[config.mk]
export PLATFORM = asap7
export DESIGN_NAME = axi_read_port_arbiter
export DESIGN_NICKNAME = d
export VERILOG_FILES = /design/src/rtl/axi_read_port_arbiter.sv
export SDC_FILE = /design/constraint.sdc
export NUM_CORES = 1
export LEC_CHECK = 0
export BUFFER_PORTS_ARGS = -buffer_cell BUFx2_ASAP7_75t_R
export CORE_ASPECT_RATIO = 1.4
export CORE_MARGIN = 2
export CORE_UTILIZATION = 38
export CORNER = TC
export CTS_CLUSTER_SIZE = 30
export DETAILED_ROUTE_END_ITERATION = 7
export HOLD_SLACK_MARGIN = 5.0
export PLACE_DENSITY = 0.79
export SYNTH_ARGS = -nofsm -noshare
export SYNTH_HDL_FRONTEND = slang
export SYNTH_SLANG_ARGS = --single-unit
[constraint.sdc]
# times in ps, capacitances in fF
create_clock -name aclk -period 270 [get_ports aclk]
set_input_delay 54 -clock aclk [delete_from_list [all_inputs] [get_ports aclk]]
set_output_delay 54 -clock aclk [all_outputs]
set_load 2 [all_outputs]
[src/rtl/axi_read_port_arbiter.sv]
// Shares one AXI4 read channel (AR/R) among NUM_PORTS masters; requester index rides in the low ARID bits.
// Optional build macro AXI_ARB_FIXED_PRIORITY_EN selects lowest-index-wins arbitration instead of round-robin.
module axi_read_port_arbiter #(
  parameter int NUM_PORTS       = 2,
  parameter int IDX_WIDTH       = 1,
  parameter int ID_WIDTH        = 8,
  parameter int ADDR_WIDTH      = 24,
  parameter int DATA_WIDTH      = 64,
  parameter int MAX_OUTSTANDING = 4
) (
  input  logic                             aclk,
  input  logic                             rst,
  input  logic [NUM_PORTS*ID_WIDTH-1:0]    s_axi_arid,
  input  logic [NUM_PORTS*ADDR_WIDTH-1:0]  s_axi_araddr,
  input  logic [NUM_PORTS*8-1:0]           s_axi_arlen,
  input  logic [NUM_PORTS*3-1:0]           s_axi_arsize,
  input  logic [NUM_PORTS*2-1:0]           s_axi_arburst,
  input  logic [NUM_PORTS-1:0]             s_axi_arvalid,
  output logic [NUM_PORTS-1:0]             s_axi_arready,
  output logic [NUM_PORTS*ID_WIDTH-1:0]    s_axi_rid,
  output logic [NUM_PORTS*DATA_WIDTH-1:0]  s_axi_rdata,
  output logic [NUM_PORTS*2-1:0]           s_axi_rresp,
  output logic [NUM_PORTS-1:0]             s_axi_rlast,
  output logic [NUM_PORTS-1:0]             s_axi_rvalid,
  input  logic [NUM_PORTS-1:0]             s_axi_rready,
  output logic [ID_WIDTH-1:0]              m_axi_arid,
  output logic [ADDR_WIDTH-1:0]            m_axi_araddr,
  output logic [7:0]                       m_axi_arlen,
  output logic [2:0]                       m_axi_arsize,
  output logic [1:0]                       m_axi_arburst,
  output logic                             m_axi_arlock,
  output logic [3:0]                       m_axi_arcache,
  output logic [2:0]                       m_axi_arprot,
  output logic                             m_axi_arvalid,
  input  logic                             m_axi_arready,
  input  logic [ID_WIDTH-1:0]              m_axi_rid,
  input  logic [DATA_WIDTH-1:0]            m_axi_rdata,
  input  logic [1:0]                       m_axi_rresp,
  input  logic                             m_axi_rlast,
  input  logic                             m_axi_rvalid,
  output logic                             m_axi_rready
);

  localparam logic [0:0] S_IDLE  = 1'b0;
  localparam logic [0:0] S_ISSUE = 1'b1;
  localparam int         CNT_W   = 4;

  logic [0:0]           r_state;
  logic [IDX_WIDTH-1:0] r_ptr;
  logic [IDX_WIDTH-1:0] r_winner;
  logic [CNT_W-1:0]     r_cnt [NUM_PORTS];

  logic [ID_WIDTH-1:0]   w_arid    [NUM_PORTS];
  logic [ADDR_WIDTH-1:0] w_araddr  [NUM_PORTS];
  logic [7:0]            w_arlen   [NUM_PORTS];
  logic [2:0]            w_arsize  [NUM_PORTS];
  logic [1:0]            w_arburst [NUM_PORTS];
  logic [NUM_PORTS-1:0]  w_elig;
  logic [NUM_PORTS-1:0]  w_inc;
  logic [NUM_PORTS-1:0]  w_dec;
  logic                  w_found;
  logic [IDX_WIDTH-1:0]  w_winner;
  logic [IDX_WIDTH-1:0]  w_scan_idx;
  logic [IDX_WIDTH-1:0]  w_ridx;
  logic                  w_ridx_ok;
  logic [NUM_PORTS*IDX_WIDTH-1:0] w_unused_arid_hi;

  assign m_axi_arlock  = 1'b0;
  assign m_axi_arcache = 4'b0011;
  assign m_axi_arprot  = 3'b010;

  assign w_ridx       = m_axi_rid[IDX_WIDTH-1:0];
  assign w_ridx_ok    = int'(w_ridx) < NUM_PORTS;
  // Beats tagged for a nonexistent port are drained so the memory side never stalls on them.
  assign m_axi_rready = w_ridx_ok ? s_axi_rready[w_ridx] : 1'b1;

  genvar gi;
  generate
    for (gi = 0; gi < NUM_PORTS; gi++) begin : g_port
      assign w_arid[gi]    = s_axi_arid[gi*ID_WIDTH +: ID_WIDTH];
      assign w_araddr[gi]  = s_axi_araddr[gi*ADDR_WIDTH +: ADDR_WIDTH];
      assign w_arlen[gi]   = s_axi_arlen[gi*8 +: 8];
      assign w_arsize[gi]  = s_axi_arsize[gi*3 +: 3];
      assign w_arburst[gi] = s_axi_arburst[gi*2 +: 2];
      assign w_unused_arid_hi[gi*IDX_WIDTH +: IDX_WIDTH] =
        s_axi_arid[gi*ID_WIDTH + ID_WIDTH - IDX_WIDTH +: IDX_WIDTH];

      assign w_elig[gi] = s_axi_arvalid[gi] && (r_cnt[gi] < CNT_W'(MAX_OUTSTANDING));
      assign s_axi_arready[gi] = !rst && (r_state == S_IDLE) && w_found &&
                                 (w_winner == IDX_WIDTH'(gi));
      assign w_inc[gi] = (r_state == S_ISSUE) && m_axi_arready && (r_winner == IDX_WIDTH'(gi));
      assign w_dec[gi] = m_axi_rvalid && m_axi_rready && m_axi_rlast && (w_ridx == IDX_WIDTH'(gi));

      assign s_axi_rid[gi*ID_WIDTH +: ID_WIDTH] =
        {{IDX_WIDTH{1'b0}}, m_axi_rid[ID_WIDTH-1:IDX_WIDTH]};
      assign s_axi_rdata[gi*DATA_WIDTH +: DATA_WIDTH] = m_axi_rdata;
      assign s_axi_rresp[gi*2 +: 2] = m_axi_rresp;
      assign s_axi_rlast[gi]  = m_axi_rlast;
      assign s_axi_rvalid[gi] = m_axi_rvalid && (w_ridx == IDX_WIDTH'(gi));

      // Simultaneous issue and completion cancel; stale completions after reset saturate at zero.
      always_ff @(posedge aclk or posedge rst) begin
        if (rst) begin
          r_cnt[gi] <= '0;
        end else if (w_inc[gi] && !w_dec[gi]) begin
          r_cnt[gi] <= r_cnt[gi] + 1'b1;
        end else if (!w_inc[gi] && w_dec[gi] && (r_cnt[gi] != '0)) begin
          r_cnt[gi] <= r_cnt[gi] - 1'b1;
        end
      end
    end
  endgenerate

`ifdef AXI_ARB_FIXED_PRIORITY_EN
  always_comb begin
    w_found    = 1'b0;
    w_winner   = '0;
    w_scan_idx = '0;
    for (int k = NUM_PORTS - 1; k >= 0; k--) begin
      w_scan_idx = IDX_WIDTH'(k);
      if (w_elig[w_scan_idx]) begin
        w_found  = 1'b1;
        w_winner = w_scan_idx;
      end
    end
  end
`else
  // Scan starts one past the last winner so each eligible port is served within NUM_PORTS grants.
  always_comb begin
    w_found    = 1'b0;
    w_winner   = '0;
    w_scan_idx = '0;
    for (int k = 1; k <= NUM_PORTS; k++) begin
      w_scan_idx = IDX_WIDTH'((int'(r_ptr) + k) % NUM_PORTS);
      if (!w_found && w_elig[w_scan_idx]) begin
        w_found  = 1'b1;
        w_winner = w_scan_idx;
      end
    end
  end
`endif

  always_ff @(posedge aclk or posedge rst) begin
    if (rst) begin
      r_state       <= S_IDLE;
      r_ptr         <= '0;
      r_winner      <= '0;
      m_axi_arvalid <= 1'b0;
      m_axi_arid    <= '0;
      m_axi_araddr  <= '0;
      m_axi_arlen   <= '0;
      m_axi_arsize  <= '0;
      m_axi_arburst <= '0;
    end else begin
      case (r_state)
        S_IDLE: begin
          if (w_found) begin
            r_winner      <= w_winner;
            m_axi_arid    <= {w_arid[w_winner][ID_WIDTH-IDX_WIDTH-1:0], w_winner};
            m_axi_araddr  <= w_araddr[w_winner];
            m_axi_arlen   <= w_arlen[w_winner];
            m_axi_arsize  <= w_arsize[w_winner];
            m_axi_arburst <= w_arburst[w_winner];
            m_axi_arvalid <= 1'b1;
            r_state       <= S_ISSUE;
          end
        end
        S_ISSUE: begin
          if (m_axi_arready) begin
            m_axi_arvalid <= 1'b0;
            r_ptr         <= r_winner;
            r_state       <= S_IDLE;
          end
        end
        default: r_state <= S_IDLE;
      endcase
    end
  end

endmodule

==> results of run 1 <==
## flip-flops by register name, summed over array words and instances (netlist names)
register and count:
m_axi_arburst 2, m_axi_arid 8, r_cnt 8, r_state 1
r_ptr 1, m_axi_arvalid 1, m_axi_arsize 3, m_axi_arlen 8
m_axi_araddr 24
## layout make-up
| cell class | instances | area, um2 | area share (%) |
|---|---|---|---|
| well taps | 108 | 3.149 | 4.658 |
| clock buffers | 7 | 0.7873 | 1.165 |
| tie cells | 66 | 2.887 | 4.270 |
| inverters | 62 | 2.726 | 4.033 |
| multi-input cells | 193 | 22.37 | 33.08 |
| repair buffers | 182 | 14.46 | 21.39 |
| flip-flops and latches | 56 | 21.23 | 31.40 |
## layer usage
| layer | track usage, % | share of wire [%] |
|---|---|---|
| M7 | 0 | 0 |
| M6 | 0.4914 | 0.64 |
| M5 | 5.283 | 15 |
| M4 | 2.432 | 11 |
| M3 | 10.80 | 43 |
| M2 | 10.86 | 30 |
## worst register-to-register path: stages, from the launching register on
cell and delay [ps]:
DFFASRHQNx1 67, AND3x4 36, NAND2x2 18, AND2x4 24, BUFx3 17, BUFx10 26, AOI21x1 37, AOI22x1 18
## stage by stage
stage / cell area (um2) / worst slack, ps / total power [mW] / TNS, ps / util, %
global placement: 66.21 / 4.497 / 1.392 / 0 / 42.90
finish: 67.61 / -37.18 / 1.534 / -72.47 / 43.81
global route: 67.61 / -47.92 / 1.604 / -95.54 / 43.81
detailed placement: 66.21 / -2.120 / 1.413 / -2.120 / 42.90
CTS: 67.29 / -41.29 / 1.543 / -80.08 / 43.60
floorplan: 63.38 / -3.554 / 1.236 / -3.554 / -
## layout by cell type (no fill, tap or decap), drive strengths merged, types with 2 or more instances in the layout
| cell | synthesis | final |
|---|---|---|
| AND2 | 7 | 7 |
| AND3 | 10 | 10 |
| AND4 | 2 | 2 |
| AO21 | 3 | 3 |
| AOI21 | 49 | 49 |
| AOI22 | 44 | 44 |
| BUF | 179 | 189 |
| DFFASRHQN | 56 | 56 |
| FA | 2 | 2 |
| INV | 62 | 62 |
| NAND2 | 52 | 52 |
| NOR2 | 2 | 2 |
| OAI21 | 3 | 3 |
| OR2 | 2 | 2 |
| OR3 | 7 | 7 |
| OR4 | 2 | 2 |
| TIEHI | 1 | 59 |
| TIELO | 1 | 7 |
| XNOR2 | 2 | 2 |
## worst max path at each step
stage | depth (start not counted) | start | end
after CTS | 6 | r_cnt[7] | s_axi_arready[1]
after detailed placement | 9 | m_axi_rvalid | r_cnt[6]
after global routing | 6 | r_cnt[6] | s_axi_arready[0]
after floorplan | 8 | r_state | r_cnt[6]
after global placement | 9 | m_axi_rvalid | r_cnt[6]
final | 6 | r_cnt[6] | s_axi_arready[0]
## logic make-up (layout without fill, tap and decap cells)
family          Yosys count  in the layout
buf+inv                 241            251
other cells               2             66
simple gates             84             84
xor+xnor                  3              3
flops                    56             56
compound gates          104            104
fa+ha+maj                 2              2
## power groups by stage
stage / sequential [mW] / clock [mW] / combinational, mW
after floorplan: 0.532 / 0 / 0.704
after global placement: 0.532 / 0 / 0.860
after detailed placement: 0.537 / 0 / 0.876
after CTS: 0.528 / 0.131 / 0.884
after global routing: 0.535 / 0.137 / 0.933
final: 0.527 / 0.127 / 0.880
## repair_timing
| item | CTS | global route |
|---|---|---|
| pin swaps | 5 | 3 |
| gates resized for setup | 5 | 1 |
| setup endpoints to repair | 2 | 2 |
| setup buffers | 1 | 3 |
==> impl_metrics.toml, run 1 <==
[status]
status = "finished, violations left"
violations = "negative setup slack"

[power]
clkPwrFrac_pct = 8.3
ir_worst_vdd_mv = 6.245
p_int_mw = 0.8688
power_frac_comb_pct = 57.4
seqPwrFrac_pct = 34.4
leakagePower_nw = 45.95
swShare_pct = 43.35
power_switching_mw = 0.6649
power_density_mw_per_mm2 = 22690

[detailed_routing]
drt_first_pass_iters = 4
wl_m2_um = 426
wl_m3_um = 606
drcViolationCount = 0
final_antenna_net_count = 0
wl_per_cell_um = 2.096
vias_per_cell = 6.125
drt_iter0_drc = 87
vias = 4128
dr_wl_m4_um = 155
totalWireLength_um = 1413

[global_route]
overflow = 0
grt_max_degree = 37
grt_pass1_vias = 4106
grt_usage_pct = 5.961
grt_pass1_wl_um = 2146

[hold_path]
hold_class = "input port to register"
holdPathEnd = "m_axi_araddr[15]"
min-delay-start = "s_axi_araddr[15]"
whs_path_depth = 3

[cts]
clk_latency_ps = 59
numCtsBuffers = 5
clk_pin_slew_ps = 30
cts_buffer_depth = 2
root_buffer = "BUFx4"
h-tree-depth = 2
postCtsHoldBufs = 0
cts_tree = "done"
cts_sinks = 56

[yosys]
yosysUniqueCellTypes = 33
synth-simple-area-share_pct = 12.69
synth-main-ff-cell = "DFFASRHQNx1"
synth_compound_area_share_pct = 22.30
synthAdderAreaFrac_pct = 0.6757
synth_common_cells = "159 x BUFx2, 62 x INVx1, 56 x DFFASRHQNx1"
synth_comb_area_leader = "buffers and inverters"
yosys.area_share.xor_xnor_pct = 0.7963
yosysMostFrequentCell = "BUFx2"
ys_ff_latch = 56
ys_seq_area_share_pct = 35.14
syn_area_per_cell_um2 = 0.1228
yosysTopAreaCellShare_pct = 35.14
synth_area_um2 = 60.42
yosysTopAreaCell = "DFFASRHQNx1"
ys_warn_count = 1
synthTopCellsByArea = "DFFASRHQNx1 35%, BUFx2 19%, AOI22x1 11%"
netlist_instances = 492
ys_async_sr_fraction_pct = 100.0

[timing]
fmaxAchievable_mhz = 3255
fin_crit_sh_pct = 113.8
slew_viol_final = 0
timing_worst_slew_pin_value_ps = 104.7
setup_violations = 2
finClkSkew_ps = 3.635
hold_viol = 0
rsz0062_at_grt = "true"
worst_slack_ps = -37.18
period_needed_ps = 307.2
relSlewSlack_pct = 67.29
timing.hold.ws_ps = 13.94

[worst_setup_path]
cp_slowest_cell = "DFFASRHQNx1"
crit_family = "simple AND/OR/NAND/NOR gates"
cp_max_fo = 3
r2r_cells = 7
worstPathCellList = "AND3x4 > NAND2x2 > AND2x4 > OR3x1 > INVx1 > BUFx3"
r2r_end = "m_axi_araddr[13]"
r2r_slack_ps = 7
worstSetupStartpointType = "register"
crit_path_end_kind = "primary output"
reg2reg_from = "r_cnt[6]"
critical_path_class = "register to primary output"
arrival_ps = 253
required_ps = 216
crit_buf_inv = 2
slowest_delay_ps = 66

[floorplanning]
num_rows = 54
die_w_um = 14.66
die_y_um = 18.92
start_util_pct = 39.15
coreArea_um2 = 154.3
die_area_um2 = 277.3
ios = 382

[placed_design]
gp_congestion = 0.5579
dp.cells = 663
hpwl_um = 1190
port_buffers = 150

[cells_and_area]
drive_gt1_share_pct = 37.46
nFillCells = 733
final_cells = 674
final_nets = 741
diodes = 0
area_growth_pct = 11.90

[run]
cap_violations = 0
(Power assumes the default switching activity.)
==> run 2, diff against run 1 <==
Settings changed: CORE_MARGIN 2 to 3.
==> impl_metrics.toml, run 2 (synthesis gave the netlist of run 1 again) <==
[cts]
root_buffer = "BUFx4"
clk_pin_slew_ps = 31
postCtsHoldBufs = 0
numCtsBuffers = 5
cts_sinks = 56
cts_buffer_depth = 2
cts_tree = "done"
h-tree-depth = 2
clk_latency_ps = 59

[floorplanning]
ios = 382
num_rows = 54
die_w_um = 16.66
start_util_pct = 39.15
coreArea_um2 = 154.3
die_area_um2 = 348.4
die_y_um = 20.92

[detailed_routing]
final_antenna_net_count = 0
vias_per_cell = 6.300
drcViolationCount = 0
drt_first_pass_iters = 4
wl_per_cell_um = 2.382
drt_iter0_drc = 69
vias = 4290
totalWireLength_um = 1622

[placed_design]
gp_congestion = 0.5657
dp.cells = 669
dp_slack_ps = -1.392
port_buffers = 150
hpwl_um = 1386
postPlaceCellArea_um2 = 66.85

[worst_setup_path]
worstPathCellList = "AND3x4 > NAND2x2 > AND2x4 > OR3x1 > INVx1 > BUFx3"
r2r_cells = 7
reg2reg_from = "r_cnt[6]"
cp_slowest_cell = "DFFASRHQNx1"
r2r_slack_ps = 9
crit_path_end_kind = "primary output"
crit_path_start = "r_cnt[7]"
cp_max_fo = 3
r2r_end = "m_axi_arsize[0]"
required_ps = 216
arrival_ps = 252
critical_path_class = "register to primary output"
worstSetupStartpointType = "register"
slowest_delay_ps = 67

[status]
status = "finished, violations left"
violations = "negative setup slack"

[timing]
period_needed_ps = 306.2
worst_slack_ps = -36.20
setup_violations = 2
finClkSkew_ps = 4.416
hold_viol = 0
fin_crit_sh_pct = 113.4
relSlewSlack_pct = 65.30
finalSetupTns_ps = -70.51
slew_viol_final = 0
timing.hold.ws_ps = 13.40
rsz0062_at_grt = "true"
fmaxAchievable_mhz = 3266
timing_worst_slew_pin_value_ps = 111.0

[global_route]
grt_max_degree = 35
grt_usage_pct = 5.345
grt_pass1_vias = 4252
grt_pass1_wl_um = 2359
overflow = 0

[cells_and_area]
drive_gt1_share_pct = 38.22
final_nets = 748
layout_common_cells = "149 x BUFx2, 61 x INVx1, 59 x TIEHIx1"
largest_reg_flops = 24
final_cells = 681
fin_util_pct = 44.36
nFillCells = 794
diodes = 0
area_growth_pct = 13.30
final_cell_area_um2 = 68.45
top_register = "m_axi_araddr"
layout_commonest_cell = "BUFx2"

[power]
power_density_mw_per_mm2 = 22910
total_power_mw = 1.568
leakagePower_nw = 47.37
ir_worst_vdd_mv = 8.009

[hold_path]
hold_class = "input port to async pin"

[run]
cap_violations = 0
## run 2: cell count changes in the layout (fill, tap and decap cells not counted), sizes merged
cell  delta
BUF      +7
## run 2: routing by layer
| metal | global-route usage [%] | routed length, um |
|---|---|---|
| M2 | 8.031 | 414 |
| M3 | 9.512 | 668 |
| M4 | 3.616 | 237 |
| M5 | 5.493 | 295 |
| M6 | 0.2737 | 6 |
| M7 | 0 | 0 |
## run 2: how the worst max path moves through the flow
stage / to / slack [ps]
6_report: s_axi_arready[0] / -36
5_1_grt: s_axi_arready[0] / -46
4_1_cts: s_axi_arready[0] / -39
3_5_place_dp: r_cnt[6] / -1
3_3_place_gp: r_cnt[6] / 2
2_1_floorplan: r_cnt[6] / -4
## run 2: critical path: cells and delay by family (launching register included)
family                 cells  cell delay [ps]
and+or+nand+nor            4               97
DFF                        1               67
buffers and inverters      2               28
## run 2: layout make-up
| type | instances | area (um2) | area share [%] |
|---|---|---|---|
| multi-input combinational | 193 | 22.37 | 32.67 |
| tap | 108 | 3.149 | 4.601 |
| tie | 66 | 2.887 | 4.217 |
| inverter | 62 | 2.726 | 3.983 |
| clock buffer | 7 | 0.7873 | 1.150 |
| sequential | 56 | 21.23 | 31.01 |
| timing repair buffer | 189 | 15.31 | 22.36 |
## run 2: report_power, final
group	total, mW	internal [mW]	switching [mW]
registers	0.526	0.430	0.0964
clock network	0.127	0.0531	0.0741
logic	0.915	0.406	0.509
total	1.57	0.889	0.679
## run 2: repair_timing
item	in CTS	in global routing
setup buffers	4	0
endpoints found under the setup margin	2	15
gates cloned	0	1
resized for setup	5	4
pin swaps	6	4
